[src/rtl/pong_pkg.sv]
// Shared encodings and small arithmetic helpers for the pong game core.
package pong_pkg;

  typedef enum logic [1:0] {
    ST_SERVE = 2'd0,
    ST_PLAY  = 2'd1,
    ST_POINT = 2'd2,
    ST_OVER  = 2'd3
  } state_e;

  typedef enum logic [1:0] {
    SND_NONE = 2'd0,
    SND_WALL = 2'd1,
    SND_BAT  = 2'd2,
    SND_MISS = 2'd3
  } snd_e;

  function automatic int clamp(input int v, input int lo, input int hi);
    if (v < lo) return lo;
    if (v > hi) return hi;
    return v;
  endfunction

  // True when rows [a0, a0+alen-1] and [b0, b0+blen-1] share at least one row.
  function automatic logic rows_overlap(input int a0, input int alen,
                                        input int b0, input int blen);
    return (a0 <= b0 + blen - 1) && (b0 <= a0 + alen - 1);
  endfunction

endpackage

[src/rtl/pong_bat_ctrl.sv]
// One bat: human displacement or ball-tracking autoplayer, clamped to the field,
// plus a flag remembering whether the bat moved down on its last update.
module pong_bat_ctrl
  import pong_pkg::*;
#(
  parameter int YW        = 9,
  parameter int Y0        = 50,
  parameter int Y1        = 277,
  parameter int BAT_H     = 16,
  parameter int BALL_H    = 4,
  parameter int AUTO_FAST = 4,
  parameter int AUTO_SLOW = 1,
  parameter int INIT_Y    = 156
) (
  input  logic          clk_i,
  input  logic          rst_i,
  input  logic          upd_i,
  input  logic          human_i,
  input  logic          approach_i,
  input  logic [YW-1:0] move_i,
  input  logic [YW-1:0] ball_y_i,
  output logic [YW-1:0] y_o,
  output logic          dir_o
);

  localparam int YMAX = Y1 - BAT_H + 1;
  localparam int TOFF = BALL_H / 2 - BAT_H / 2;

  logic [YW-1:0]        y_q, y_d;
  logic                 dir_q;
  logic signed [YW+1:0] cur_s, mv_s, tgt_s, gap_s, step_s, raw_s;

  assign cur_s  = $signed({2'b00, y_q});
  assign mv_s   = $signed({{2{move_i[YW-1]}}, move_i});
  assign tgt_s  = $signed({2'b00, ball_y_i}) + (YW+2)'(TOFF);
  assign gap_s  = tgt_s - cur_s;
  assign step_s = approach_i ? (YW+2)'(AUTO_FAST) : (YW+2)'(AUTO_SLOW);

  // NOTE: every path assigns raw_s and y_d, so no latch is inferred.
  always_comb begin
    if (human_i)                raw_s = cur_s - mv_s;
    else if (gap_s >= step_s)   raw_s = cur_s + step_s;
    else if (gap_s <= -step_s)  raw_s = cur_s - step_s;
    else                        raw_s = tgt_s;
    y_d = YW'(clamp(int'(raw_s), Y0, YMAX));
  end

  // NOTE: sequential state uses non-blocking assignments only.
  always_ff @(posedge clk_i or posedge rst_i) begin
    if (rst_i) begin
      y_q   <= YW'(INIT_Y);
      dir_q <= 1'b0;
    end else if (upd_i) begin
      y_q   <= y_d;
      dir_q <= (y_d > y_q);
    end
  end

  assign y_o   = y_q;
  assign dir_o = dir_q;

endmodule

[src/rtl/pong_engine.sv]
// Frame-rate pong core: ball physics, serve/play/point/over sequencing, scoring
// and sound events, all resolved from coordinates once per unpaused frame.
module pong_engine
  import pong_pkg::*;
#(
  parameter int YW           = 9,
  parameter int XW           = 7,
  parameter int FIELD_X0     = 22,
  parameter int FIELD_X1     = 105,
  parameter int FIELD_Y0     = 50,
  parameter int FIELD_Y1     = 277,
  parameter int LBAT_X       = 26,
  parameter int RBAT_X       = 102,
  parameter int BAT_H        = 16,
  parameter int BALL_H       = 4,
  parameter int WIN_SCORE    = 15,
  parameter int SERVE_FRAMES = 50,
  parameter int SND_FRAMES   = 8,
  parameter int AUTO_FAST    = 4,
  parameter int AUTO_SLOW    = 1
) (
  input  logic                             glb_clk,
  input  logic                             reset,
  input  logic                             frame_tick,
  input  logic                             pause,
  input  logic                             restart,
  input  logic                             lbat_human,
  input  logic                             rbat_human,
  input  logic [YW-1:0]                    lbat_move,
  input  logic [YW-1:0]                    rbat_move,
  output logic [XW-1:0]                    ball_x,
  output logic [YW-1:0]                    ball_y,
  output logic [YW-1:0]                    lbat_y,
  output logic [YW-1:0]                    rbat_y,
  output logic [$clog2(WIN_SCORE+1)-1:0]   l_score,
  output logic [$clog2(WIN_SCORE+1)-1:0]   r_score,
  output logic [1:0]                       state,
  output logic                             winner,
  output logic [1:0]                       snd_evt,
  output logic                             snd_active
);

  localparam int SW        = $clog2(WIN_SCORE + 1);
  localparam int CW        = $clog2(SERVE_FRAMES + 1);
  localparam int NW        = $clog2(SND_FRAMES + 1);
  localparam int CX        = (FIELD_X0 + FIELD_X1) / 2;
  localparam int CY        = (FIELD_Y0 + FIELD_Y1 - BALL_H + 1) / 2;
  localparam int BAT_Y0    = (FIELD_Y0 + FIELD_Y1 - BAT_H + 1) / 2;
  localparam int BALL_YMAX = FIELD_Y1 - BALL_H + 1;

  logic          upd, auto_both, game_won;
  logic [XW-1:0] ball_x_q;
  logic [YW-1:0] ball_y_q, ball_y_d;
  logic          xdir_q, ydir_q, ydir_d, yspd_q;
  logic [SW-1:0] l_score_q, r_score_q;
  state_e        state_q;
  logic [CW-1:0] cnt_q;
  logic          winner_q;
  snd_e          snd_evt_q, evt;
  logic [NW-1:0] snd_cnt_q;
  logic          snd_active_q;
  logic [YW-1:0] lbat_y_w, rbat_y_w;
  logic          ldir_w, rdir_w;
  logic          wall, lhit, rhit, lmiss, rmiss, hit_bat_dir;
  int            ny;

  assign upd       = frame_tick & ~pause;
  assign auto_both = ~lbat_human & ~rbat_human;
  assign game_won  = (l_score_q == SW'(WIN_SCORE)) || (r_score_q == SW'(WIN_SCORE));

  pong_bat_ctrl #(
    .YW(YW), .Y0(FIELD_Y0), .Y1(FIELD_Y1), .BAT_H(BAT_H), .BALL_H(BALL_H),
    .AUTO_FAST(AUTO_FAST), .AUTO_SLOW(AUTO_SLOW), .INIT_Y(BAT_Y0)
  ) u_lbat (
    .clk_i(glb_clk), .rst_i(reset), .upd_i(upd), .human_i(lbat_human),
    .approach_i(~xdir_q), .move_i(lbat_move), .ball_y_i(ball_y_q),
    .y_o(lbat_y_w), .dir_o(ldir_w)
  );

  pong_bat_ctrl #(
    .YW(YW), .Y0(FIELD_Y0), .Y1(FIELD_Y1), .BAT_H(BAT_H), .BALL_H(BALL_H),
    .AUTO_FAST(AUTO_FAST), .AUTO_SLOW(AUTO_SLOW), .INIT_Y(BAT_Y0)
  ) u_rbat (
    .clk_i(glb_clk), .rst_i(reset), .upd_i(upd), .human_i(rbat_human),
    .approach_i(xdir_q), .move_i(rbat_move), .ball_y_i(ball_y_q),
    .y_o(rbat_y_w), .dir_o(rdir_w)
  );

  // Vertical step with wall bounce; a landing exactly on the wall row also bounces.
  always_comb begin
    ny       = ydir_q ? int'(ball_y_q) + 1 + int'(yspd_q)
                      : int'(ball_y_q) - 1 - int'(yspd_q);
    ball_y_d = YW'(ny);
    ydir_d   = ydir_q;
    wall     = 1'b0;
    if (!ydir_q && ny <= FIELD_Y0) begin
      ball_y_d = YW'(FIELD_Y0);
      ydir_d   = 1'b1;
      wall     = 1'b1;
    end else if (ydir_q && ny + BALL_H - 1 >= FIELD_Y1) begin
      ball_y_d = YW'(BALL_YMAX);
      ydir_d   = 1'b0;
      wall     = 1'b1;
    end
  end

  assign lhit = !xdir_q && (ball_x_q == XW'(LBAT_X + 1)) &&
                rows_overlap(int'(ball_y_q), BALL_H, int'(lbat_y_w), BAT_H);
  assign rhit = xdir_q && (ball_x_q == XW'(RBAT_X - 1)) &&
                rows_overlap(int'(ball_y_q), BALL_H, int'(rbat_y_w), BAT_H);
  assign lmiss       = !xdir_q && (ball_x_q == XW'(FIELD_X0));
  assign rmiss       = xdir_q && (ball_x_q == XW'(FIELD_X1));
  assign hit_bat_dir = lhit ? ldir_w : rdir_w;

  always_comb begin
    evt = SND_NONE;
    if (state_q == ST_PLAY) begin
      if (lmiss || rmiss)     evt = SND_MISS;
      else if (lhit || rhit)  evt = SND_BAT;
      else if (wall)          evt = SND_WALL;
    end
  end

  always_ff @(posedge glb_clk or posedge reset) begin
    if (reset) begin
      ball_x_q     <= XW'(CX);
      ball_y_q     <= YW'(CY);
      xdir_q       <= 1'b0;
      ydir_q       <= 1'b0;
      yspd_q       <= 1'b1;
      l_score_q    <= '0;
      r_score_q    <= '0;
      state_q      <= ST_SERVE;
      cnt_q        <= CW'(SERVE_FRAMES);
      winner_q     <= 1'b0;
      snd_evt_q    <= SND_NONE;
      snd_cnt_q    <= '0;
      snd_active_q <= 1'b0;
    end else if (upd) begin
      if (evt != SND_NONE) begin
        snd_evt_q    <= evt;
        snd_cnt_q    <= NW'(SND_FRAMES);
        snd_active_q <= 1'b1;
      end else if (snd_cnt_q != '0) begin
        snd_cnt_q    <= snd_cnt_q - 1'b1;
        snd_active_q <= (snd_cnt_q != NW'(1));
      end

      case (state_q)
        ST_SERVE: begin
          if (cnt_q <= CW'(1)) begin
            state_q <= ST_PLAY;
            cnt_q   <= '0;
          end else begin
            cnt_q <= cnt_q - 1'b1;
          end
        end
        ST_PLAY: begin
          ball_y_q <= ball_y_d;
          ydir_q   <= ydir_d;
          if (lhit || rhit) begin
            xdir_q <= ~xdir_q;
            yspd_q <= ydir_d ^ hit_bat_dir;
          end else if (lmiss) begin
            r_score_q <= r_score_q + 1'b1;
            state_q   <= ST_POINT;
          end else if (rmiss) begin
            l_score_q <= l_score_q + 1'b1;
            state_q   <= ST_POINT;
          end else begin
            ball_x_q <= xdir_q ? ball_x_q + 1'b1 : ball_x_q - 1'b1;
          end
        end
        ST_POINT: begin
          // xdir is left untouched, so the next serve heads toward whoever conceded.
          cnt_q <= CW'(SERVE_FRAMES);
          if (game_won) begin
            state_q  <= ST_OVER;
            winner_q <= (r_score_q == SW'(WIN_SCORE));
          end else begin
            state_q  <= ST_SERVE;
            ball_x_q <= XW'(CX);
            ball_y_q <= YW'(CY);
          end
        end
        ST_OVER: begin
          if (restart || (auto_both && cnt_q <= CW'(1))) begin
            l_score_q <= '0;
            r_score_q <= '0;
            state_q   <= ST_SERVE;
            ball_x_q  <= XW'(CX);
            ball_y_q  <= YW'(CY);
            cnt_q     <= CW'(SERVE_FRAMES);
          end else if (auto_both) begin
            cnt_q <= cnt_q - 1'b1;
          end
        end
      endcase
    end
  end

  assign ball_x     = ball_x_q;
  assign ball_y     = ball_y_q;
  assign lbat_y     = lbat_y_w;
  assign rbat_y     = rbat_y_w;
  assign l_score    = l_score_q;
  assign r_score    = r_score_q;
  assign state      = state_q;
  assign winner     = winner_q;
  assign snd_evt    = snd_evt_q;
  assign snd_active = snd_active_q;

endmodule

[config.mk]
export PLATFORM = asap7
export DESIGN_NAME = pong_engine
export DESIGN_NICKNAME = d
export VERILOG_FILES = /design/src/rtl/pong_pkg.sv /design/src/rtl/pong_bat_ctrl.sv /design/src/rtl/pong_engine.sv
export SDC_FILE = /design/constraint.sdc
export NUM_CORES = 1
export LEC_CHECK = 0
export ABC_AREA = 1
export ABC_CLOCK_PERIOD_IN_PS = 1650
export BUFFER_PORTS_ARGS = -buffer_cell BUFx2_ASAP7_75t_R
export CAP_MARGIN = 20
export CORE_MARGIN = 1
export CORE_UTILIZATION = 40
export CORNER = WC
export CTS_CLUSTER_SIZE = 20
export DETAILED_ROUTE_END_ITERATION = 10
export PLACE_DENSITY = 0.65
export SLEW_MARGIN = 20
export SYNTH_ARGS = -nofsm -noshare
export SYNTH_HDL_FRONTEND = slang
export SYNTH_HIERARCHICAL = 1
export SYNTH_MINIMUM_KEEP_SIZE = 0
export SYNTH_SLANG_ARGS = --single-unit
[constraint.sdc]
# times in ps, capacitances in fF
create_clock -name glb_clk -period 1650 [get_ports glb_clk]
set_input_delay 82.5 -clock glb_clk [delete_from_list [all_inputs] [get_ports glb_clk]]
set_output_delay 82.5 -clock glb_clk [all_outputs]
set_load 0.5 [all_outputs]
Word level (Yosys, flattened, before mapping)
Cells that the tools add are included.
Widths: inputs -> output; s select.
{"block": "classes", "muxes": 67, "add_sub_neg": 29, "n_eq_ne": 20, "magnitude_cmp": 17, "n_reduce_logical": 35, "bitwise": 7}
{"op": "$mux 9", "count": 10}
{"op": "$mux 11", "count": 6}
{"op": "$le 10x11->1", "count": 4}
{"op": "$mux 7", "count": 6}
{"op": "$sub 10x1->11 const B", "count": 3}
{"op": "$add 32x4->32 const B", "count": 1}
{"op": "$ge 32x10->1 const B", "count": 1}
{"op": "$le 32x7->1 const B", "count": 1}
{"op": "$mux 32", "count": 1}
{"op": "$mux 4", "count": 8}
{"op": "$sub 32x2->32 const B", "count": 1}
{"op": "$mux 6", "count": 5}
{"op": "$pmux 9 s3", "count": 1}
{"op": "$add 10x11->11", "count": 2}
{"op": "$ge 11x11->1", "count": 2}
{"op": "$gt 11x10->1 const B", "count": 2}
{"op": "$le 11x11->1", "count": 2}
{"op": "$lt 11x7->1 const B", "count": 2}
{"op": "$neg 11->11", "count": 2}
{"op": "$sub 10x11->11", "count": 2}
{"op": "$sub 10x9->11", "count": 2}
{"op": "$sub 11x10->11", "count": 2}
{"op": "$pmux 7 s3", "count": 1}
{"op": "$add 9x5->10 const B", "count": 2}
{"op": "other kinds (43)", "count": 106}
{"block": "totals", "wordCells": 192, "register_bits": 63, "output_inout_bits": 48}

Longest topological paths before layout
Gate-level depths: netlist of run 1.
{"block": "depth", "ltp_word": 16, "ltp_mapped": 39, "ltp_nobuf": 37}

By module
The synthesis of run 1 kept the hierarchy.
{"module": "pong_bat_ctrl", "instances": 2, "area_each_um2": 50.651, "seq_area_each_um2": 3.791, "cells_each": 472}
{"module": "pong_engine", "instances": 1, "area_each_um2": 91.694, "seq_area_each_um2": 16.300, "cells_each": 800}

Worst setup path after synthesis of run 1
Ideal clock, no wire load.
{"block": "synth_timing", "kind": "flip-flop to flip-flop", "from": "register ball_y_q[1] (netlist: ball_y[1])", "to": "register u_rbat.dir_q (netlist: u_rbat/dir_o)", "stages_incl_launch_ff": 38, "period_less_slack_ps": 1422.1, "arrival_time_ps": 1385.0, "setup_time_ps": 37.1, "slack_ps": 227.9, "t_required_ps": 1612.9, "cell_sequence": "DFFASRHQNx1 BUFx12f INVx1 BUFx3 BUFx4f XOR2x2 NAND2x1 AOI21x1 FAx1 INVx1 NAND3x1 AOI21x1 NAND2x1 AOI21x1 FAx1 NOR3x1 OAI21x1 INVx1 (+2 left out) NAND2x1 AOI21x1 NAND2x1 OAI21x1 BUFx4f NOR2x1 OAI21x1 NAND2x2 NAND3x2 INVx2 OAI21x1 AOI21x1 XOR2x2 NOR2x2 NAND2x1 AOI21x1 NOR2x1 OAI21x1"}
{"block": "synth_between", "elab_chain_cells": 12, "word_cells_on_any_way": 17, "cone_classes": "add/sub: 2; order compare: 5; mux: 10"}
{"element": "start, declared", "line": "pong_engine.sv:53", "text": "logic [YW-1:0] ball_y_q, ball_y_d;"}
{"element": "start signal, assigned", "line": "pong_engine.sv:127", "text": "ball_y_q <= YW'(CY);"}
{"element": "start signal, assigned", "line": "pong_engine.sv:159", "text": "ball_y_q <= ball_y_d;"}
{"element": "start signal, assigned", "line": "pong_engine.sv:183", "text": "ball_y_q <= YW'(CY);"}
{"element": "$add 10x4->11 (*)", "line": "pong_bat_ctrl.sv:35", "text": "assign tgt_s = $signed({2'b00, ball_y_i}) + (YW+2)'(TOFF);"}
{"element": "$sub 11x10->11", "line": "pong_bat_ctrl.sv:36", "text": "assign gap_s = tgt_s - cur_s;"}
{"element": "$le 11x11->1", "line": "pong_bat_ctrl.sv:43", "text": "else if (gap_s <= -step_s) raw_s = cur_s - step_s;"}
{"element": "$mux 11", "line": "pong_bat_ctrl.sv:43"}
{"element": "$mux 11 (*)", "line": "pong_bat_ctrl.sv:42", "text": "else if (gap_s >= step_s) raw_s = cur_s + step_s;"}
{"element": "$mux 11 (*)", "line": "pong_bat_ctrl.sv:41", "text": "if (human_i) raw_s = cur_s - mv_s;"}
{"element": "$gt 11x10->1 / $lt 11x7->1 (equally long branches)", "line": "pong_pkg.sv:20, pong_pkg.sv:19"}
{"element": "$mux 1 / $mux 6 (equally long branches)", "line": "pong_pkg.sv:20, pong_pkg.sv:19"}
{"element": "$mux 1 / $mux 9 (equally long branches)", "line": "pong_pkg.sv:20", "text": "if (v > hi) return hi;"}
{"element": "$mux 9", "line": "pong_pkg.sv:21", "text": "return v;"}
{"element": "$mux 9 (*)", "line": "pong_pkg.sv:20"}
{"element": "$gt 9x9->1 (*)", "line": "pong_bat_ctrl.sv:55", "text": "dir_q <= (y_d > y_q);"}
{"element": "end signal, assigned", "line": "pong_bat_ctrl.sv:55"}
{"element": "end, declared", "line": "pong_bat_ctrl.sv:30", "text": "logic dir_q;"}
Every way passes the cells marked *; elsewhere a longest branch is shown, timed or not. The select of a mux whose other input is x is not followed.
A chain may end at the register's enable or synchronous reset.

Final worst setup path of run 1
Ends and elaborated chain as after synthesis.

==> impl_metrics.yaml, run 1 <==
floorplan:
  io_pins: 73
  core_sq_um: 479
  initial_core_util_pct: 40.3
  die_h_microns: 24.0
  fp.dieW_microns: 24.0
  num_rows: 81
  dieArea_sq_um: 574
worst_setup_path:
  cp_slowest_cell: "FAx1"
  start_kind: "flop"
  cp.required_ps: 1698
  crit_cells: 34
  cpMostUsedCell: "NAND2x1"
  critPathArrivalTime_ps: 1560
  critPathLaunch: "ball_y[1]"
  ff2ff_path_depth: 34
  crit_type: "flop to flop"
  crit_buf_inv: 5
  path_delay_family: "simple AND/OR/NAND/NOR gates"
  worstPathMaxFanout: 29
  cp-end-kind: "flop"
  r2r_start: "ball_y[1]"
  slowest_delay_ps: 112
cts:
  ctsResizeCount: 0
  clock_latency_ps: 81
  htreeDepth: 3
  cts.sinks: 63
  cts_tree: "done"
  clk_pin_slew_ps: 23
  cts_inserted_buffers: 9
  clock-root-buffer: "BUFx8"
  cts_setup_buffers: 0
  clockBufferDepth: 2
  cts_hold_buf: 0
sta:
  slew_violations: 0
  fin_crit_ps: 1513
  setup_violations: 0
  worst_slew_pin_slew_ps: 239
  timing.fmax_mhz: 661
  fin_crit_sh_pct: 91.7
  hold_viol_final: 0
  rsz0062_at_grt: "no"
  finClkSkew_ps: 5.99
  tns_ps: 0
  relSlewSlack_pct: 25.3
yosys:
  ys_ff_latch: 63
  ys_async_sr_fraction_pct: 100
  syn_area_sq_um: 193
  synth-warning-count: 34
  synth_cell_types: 43
  synth.most_common_cell: "INVx1"
  yosys-top-cells-count: "INVx1, NAND2x1, NOR2x1"
  yosysSeqAreaShare_pct: 12.4
  netlist.area_leader.share_pct: 12.4
  syn-instance-count: 1744
  yosys-top-cells-area: "DFFASRHQNx1, OAI21x1, AOI21x1, NAND2x1, NOR2x1"
  netlist.top_cell.by_area: "DFFASRHQNx1"
  synth_flop_cell: "DFFASRHQNx1"
  syn_avg_cell_area_sq_um: 0.111
global_routing:
  grt_max_degree: 33
  grt_overflow: 0
  track_usage_pct: 8.90
  grt_pass1_vias: 13100
  grt_pass1_wl_microns: 6700
final_layout:
  fillCellCount: 2453
  n_antenna_cell: 0
  drive_above_1_share_pct: 22.5
  final_core_util_pct: 42.4
  num-nets-final: 1885
  area_delta_synth_final_pct: 5.27
drt:
  ant_nets: 0
  dr_total_vias: 14300
  avgViaCountPerCell: 7.15
  route.m3.wl_microns: 2160
  wl_per_cell_microns: 2.11
  route.detailed.drc: 0
  wl_m2_microns: 1740
  first_pass_iters: 4
  routed_wl_microns: 4230
  drt_iter0_drc: 152
  wl_m4_microns: 285
place:
  dp_hpwl_microns: 3490
  io_buffer_count: 72
  place_congestion: 0.573
min_path:
  hp-class: "input port to async pin"
flow_run:
  maxCapViolCount: 0
run_status:
  status: "finished clean"
[cell type report]
class / instances / area [sq um] / area share, %
clock buffers: 12 / 2.19 / 1.08
clock inverters: 3 / 0.277 / 0.136
inverters: 284 / 12.9 / 6.35
multi-input cells: 1321 / 149 / 73.4
flip-flops and latches: 63 / 23.9 / 11.8
well taps: 162 / 4.72 / 2.33
tie cells: 63 / 2.76 / 1.36
repair buffers: 98 / 7.23 / 3.56
[final timing paths]
kind                                      to  slack (ps)
worst min register to register    snd_evt[1]          88
worst max register to register  u_rbat/dir_o         137
worst max-delay path            u_rbat/dir_o         137
max in group asynchronous          ball_y[1]        1376
min in group glb_clk              snd_evt[1]          88
worst min-delay path                  xdir_q          39
[routing by layer]
metal  track usage (%)  share of wire (%)
M5                1.25                1.2
M4                1.75                6.7
M2                21.5                 41
M6                   0                  0
M7                   0                  0
M3                18.5                 51
[metrics by stage]
step                hold WS, ps  instance area, sq um  setup slack (ps)  cells
floorplan                  79.9                   196               228   1804
CTS                        35.8                   203               148   2004
detailed placement         84.7                   200               153   1989
finish                     39.2                   203               137   2006
global placement           82.9                   200               182   1989
global route               38.7                   203              60.0   2006
[flip-flops by register name (all words and copies together), names as in the netlist, 4 cells and up]
name        flops
u_rbat/y_o      9
r_score         4
snd_cnt_q       4
ball_y          9
ball_x          7
l_score         4
u_lbat/y_o      9
cnt_q           6
[placed cells by master, fill, tap and decap left out, types with 6 or more instances in the layout]
| cell | n |
|---|---|
| INVx1 | 256 |
| NAND2x1 | 223 |
| NOR2x1 | 218 |
| OAI21x1 | 187 |
| AOI21x1 | 175 |
| XOR2x2 | 100 |
| BUFx2 | 96 |
| AO21x1 | 65 |
| DFFASRHQNx1 | 63 |
| TIEHIx1 | 63 |
| AND2x2 | 57 |
| NAND3x1 | 55 |
| NOR2x2 | 30 |
| NAND2x2 | 29 |
| OR3x1 | 29 |
| AND3x1 | 27 |
| INVx2 | 24 |
| NOR3x1 | 20 |
| FAx1 | 20 |
| XNOR2x2 | 19 |
| OA21x2 | 15 |
| BUFx8 | 9 |
| AO32x1 | 7 |
| AND4x1 | 6 |
| MAJx2 | 6 |
[kinds of logic after synthesis]
family,share of synthesized area (%)
simple gates,37.2
compound gates,27.5
buf+inv,10.2
xor+xnor,10.1
flops,12.4
fa+ha+maj,2.52
other cells,0.0680
Power of run 1 is not shown: default switching activity piles up to over one toggle a cycle in this logic, so the estimate is an artifact.
==> inputs of run 2 (changes only) <==
Settings changed: CELL_PAD_IN_SITES_DETAIL_PLACEMENT set to 1, CELL_PAD_IN_SITES_GLOBAL_PLACEMENT set to 1, PLACE_DENSITY 0.65 to 0.78, SLEW_MARGIN 20 to 30.
==> impl_metrics.yaml, run 2 (synthesis results as in run 1) <==
place:
  io_buffer_count: 72
  place_congestion: 0.581
  dp_hpwl_microns: 3860
worst_setup_path:
  worstPathMaxFanout: 29
  critPathArrivalTime_ps: 1566
  slowest_delay_ps: 116
  regToRegSetupSlack_ps: 134
  crit_type: "flop to flop"
  cp.required_ps: 1699
  cp-end-kind: "flop"
  cp_slowest_cell: "FAx1"
  start_kind: "flop"
sta:
  tns_ps: 0
  hold_ws_ps: 43.5
  fin_crit_sh_pct: 91.9
  hold_viol_final: 0
  setup_violations: 0
  fin_crit_ps: 1516
  slew_violations: 0
  worst_slew_pin_slew_ps: 225
  finClkSkew_ps: 5.74
  timing.fmax_mhz: 659
  rsz0062_at_grt: "no"
  relSlewSlack_pct: 29.7
global_routing:
  grt_pass1_vias: 14100
  grt_max_degree: 39
  grt_overflow: 0
  track_usage_pct: 9.88
  grt_pass1_wl_microns: 7390
drt:
  wl_m4_microns: 299
  route.detailed.drc: 0
  first_pass_iters: 3
  wl_m2_microns: 1850
  avgViaCountPerCell: 7.21
  ant_nets: 0
  route.m3.wl_microns: 2450
  drt_iter0_drc: 211
  routed_wl_microns: 4660
  dr_total_vias: 14500
  wl_per_cell_microns: 2.31
flow_run:
  maxCapViolCount: 0
cts:
  clk_pin_slew_ps: 24
  ctsResizeCount: 0
  cts_setup_buffers: 0
  cts.sinks: 63
  cts_inserted_buffers: 9
  clock_latency_ps: 81
  clock-root-buffer: "BUFx8"
  clockBufferDepth: 2
  htreeDepth: 3
  cts_hold_buf: 0
  cts_tree: "done"
final_layout:
  final_cell_mix: "INVx1, NAND2x1, NOR2x1, OAI21x1, AOI21x1"
  n_antenna_cell: 0
  final_core_util_pct: 42.6
  final_common_cell: "INVx1"
  drive_above_1_share_pct: 22.9
  area_delta_synth_final_pct: 5.81
  num-nets-final: 1895
min_path:
  hp-class: "input port to async pin"
floorplan:
  die_h_microns: 24.0
  dieArea_sq_um: 574
  io_pins: 73
  fp.dieW_microns: 24.0
  initial_core_util_pct: 40.3
  core_sq_um: 479
  num_rows: 81
run_status:
  status: "finished clean"
-- run 2: cell types whose count changed in the layout (fill, tap and decap cells not counted), sizes merged --
| cell | delta |
|---|---|
| BUF | +9 |
| INV | +1 |
-- run 2: worst paths after layout --
kind                            start           end  cells after the start
min in group glb_clk       snd_evt[1]    snd_evt[1]                      1
max in group asynchronous       reset      cnt_q[1]                      4
hold / removal                  reset    l_score[0]                      2
setup reg to reg            ball_y[1]  u_lbat/dir_o                     35
hold reg to reg            snd_evt[1]    snd_evt[1]                      1
setup / recovery            ball_y[1]  u_lbat/dir_o                     35
-- run 2: final cells by class --
type                            count  area [sq um]
Fill cell                        3296           275
Multi-Input combinational cell   1321           149
Sequential cell                    63          23.9
Inverter                          284          12.9
Timing Repair Buffer              108          8.53
Tap cell                          162          4.72
Tie cell                           63          2.76
Clock buffer                       11          1.82
Clock inverter                      4         0.379
-- run 2: stage by stage --
step           cell area, sq um  worst slack, ps  cells
2_1_floorplan               196              228   1804
3_3_place_gp                201              178   1993
3_5_place_dp                201              140   1997
4_1_cts                     204              133   2012
5_1_grt                     204             55.5   2016
6_report                    204              134   2016
-- run 2: layer usage --
layer | track usage, % | share of wire (%) | up-vias
M2 | 23.0 | 40 | 8334
M7 | 0 | 0 | -
M1 | - | - | 5636
M4 | 1.76 | 6.4 | 41
M5 | 1.25 | 1.1 | 0
M3 | 21.5 | 53 | 531
M6 | 0 | 0 | 0
-- run 2: worst max-delay path: cells and delay by family, from the launching register on --
kind / cells / cell delay [ps]
AO/OA/AOI/OAI: 12 / 471
buffers and inverters: 5 / 233
adder cells (fa/ha/maj): 2 / 192
flip-flops: 1 / 106
XOR/XNOR: 1 / 61
AND/OR/NAND/NOR: 15 / 407
Power of run 2 is left out for the same reason.
==> inputs of run 3 (changes only) <==
--- a/config.mk
+++ b/config.mk
@@ -18,3 +18,4 @@
 export DETAILED_ROUTE_END_ITERATION = 10
-export PLACE_DENSITY = 0.78
+export PLACE_DENSITY = 0.83
+export SETUP_SLACK_MARGIN = 15.0
 export SLEW_MARGIN = 30
==> constraint.sdc (replaced) <==
# times in ps, capacitances in fF
create_clock -name glb_clk -period 1650 [get_ports glb_clk]
set_input_delay 165 -clock glb_clk [delete_from_list [all_inputs] [get_ports glb_clk]]
set_output_delay 165 -clock glb_clk [all_outputs]
set_load 0.5 [all_outputs]
==> impl_metrics.yaml, run 3 (synthesis results as in run 1) <==
final_layout:
  final_core_util_pct: 42.5
  area_delta_synth_final_pct: 5.54
  final_cell_mix: "INVx1, NAND2x1, NOR2x1, OAI21x1, AOI21x1"
  final_common_cell: "INVx1"
  num-nets-final: 1886
  fin_area_sq_um: 204
  drive_above_1_share_pct: 22.5
  n_antenna_cell: 0
cts:
  cts.sinks: 63
  cts_setup_buffers: 0
  clockBufferDepth: 2
  cts_tree: "done"
  cts_hold_buf: 0
  clk_pin_slew_ps: 25
  clock-root-buffer: "BUFx8"
  clock_latency_ps: 82
  cts_inserted_buffers: 9
  ctsResizeCount: 0
  htreeDepth: 3
sta:
  slew_violations: 0
  timing.fmax_mhz: 662
  worst_slew_pin_slew_ps: 211
  rsz0062_at_grt: "no"
  tns_ps: 0
  relSlewSlack_pct: 34.2
  setup_violations: 0
  fin_crit_sh_pct: 91.6
  fin_crit_ps: 1511
  finClkSkew_ps: 5.32
  hold_viol_final: 0
  hold_ws_ps: 86.1
worst_setup_path:
  r2r_start: "ball_y[1]"
  regToRegSetupSlack_ps: 139
  reg2reg_to: "u_lbat/dir_o"
  slowest_delay_ps: 110
  start_kind: "flop"
  crit_type: "flop to flop"
  crit_buf_inv: 5
  cpMostUsedCell: "AOI21x1"
  cp_slowest_cell: "FAx1"
  ff2ff_path_depth: 36
  critPathArrivalTime_ps: 1561
  cp.required_ps: 1700
  worstPathMaxFanout: 22
  cp-end-kind: "flop"
  path_delay_family: "compound AO/OA/AOI/OAI gates"
floorplan:
  core_sq_um: 479
  dieArea_sq_um: 574
  io_pins: 73
  die_h_microns: 24.0
  fp.dieW_microns: 24.0
  initial_core_util_pct: 40.3
  num_rows: 81
drt:
  avgViaCountPerCell: 7.15
  dr_total_vias: 14400
  first_pass_iters: 4
  wl_per_cell_microns: 2.29
  route.detailed.drc: 0
  ant_nets: 0
  drt_iter0_drc: 202
  routed_wl_microns: 4590
global_routing:
  grt_overflow: 0
  track_usage_pct: 9.71
  grt_pass1_vias: 14200
  grt_pass1_wl_microns: 7250
  grt_max_degree: 42
min_path:
  hold_start: "snd_evt[1]"
  holdPathStages: 1
  holdPathEnd: "snd_evt[1]"
  hp-class: "flop to flop"
place:
  io_buffer_count: 72
  place_congestion: 0.583
  dp_hpwl_microns: 3820
  placed_cell_area_sq_um: 201
flow_run:
  maxCapViolCount: 0
run_status:
  status: "finished clean"
-- run 3: metrics by stage --
stage	setup slack (ps)	std cells
floorplan	228	1804
global placement	174	1988
detailed placement	146	1990
CTS	142	2006
global route	55.7	2008
finish	139	2008
-- run 3: worst reg2reg max path, delay by kind of cell (launching register included) --
| kind | cells | stage delay [ps] |
|---|---|---|
| and+or+nand+nor | 15 | 423 |
| AOI/OAI and AO/OA | 13 | 445 |
| DFF | 1 | 106 |
| xor gates and xnor gates | 1 | 62 |
| adders and majority gates | 2 | 182 |
| buffers and inverters | 5 | 263 |
-- run 3: worst max path at each step --
stage                          from      endpoint  slack [ps]  cells past startpoint
after floorplan           ball_y[1]  u_rbat/dir_o         228                     37
after global placement    ball_y[4]  u_rbat/dir_o         174                     34
after global routing      ball_y[4]  u_rbat/dir_o          56                     34
after detailed placement  ball_y[1]  u_lbat/dir_o         146                     35
after CTS                 ball_y[1]  u_lbat/dir_o         142                     35
final                     ball_y[1]  u_lbat/dir_o         139                     36
-- run 3: cell type report --
type,count,area [sq um]
Tap cell,162,4.72
Inverter,284,12.9
Sequential cell,63,23.9
Multi-Input combinational cell,1321,149
Timing Repair Buffer,99,7.73
Tie cell,63,2.76
Clock inverter,7,0.904
Fill cell,3255,276
Clock buffer,9,1.57
-- run 3: routing by layer --
layer / GRT usage [%] / routed length, microns / vias up
M7: 0 / 0 / -
M6: 0 / 5 / 0
M5: 1.51 / 66 / 2
M4: 1.88 / 333 / 42
M3: 21.5 / 2420 / 570
M2: 21.8 / 1760 / 8123
M1: - / - / 5621
Power of run 3 is left out for the same reason.
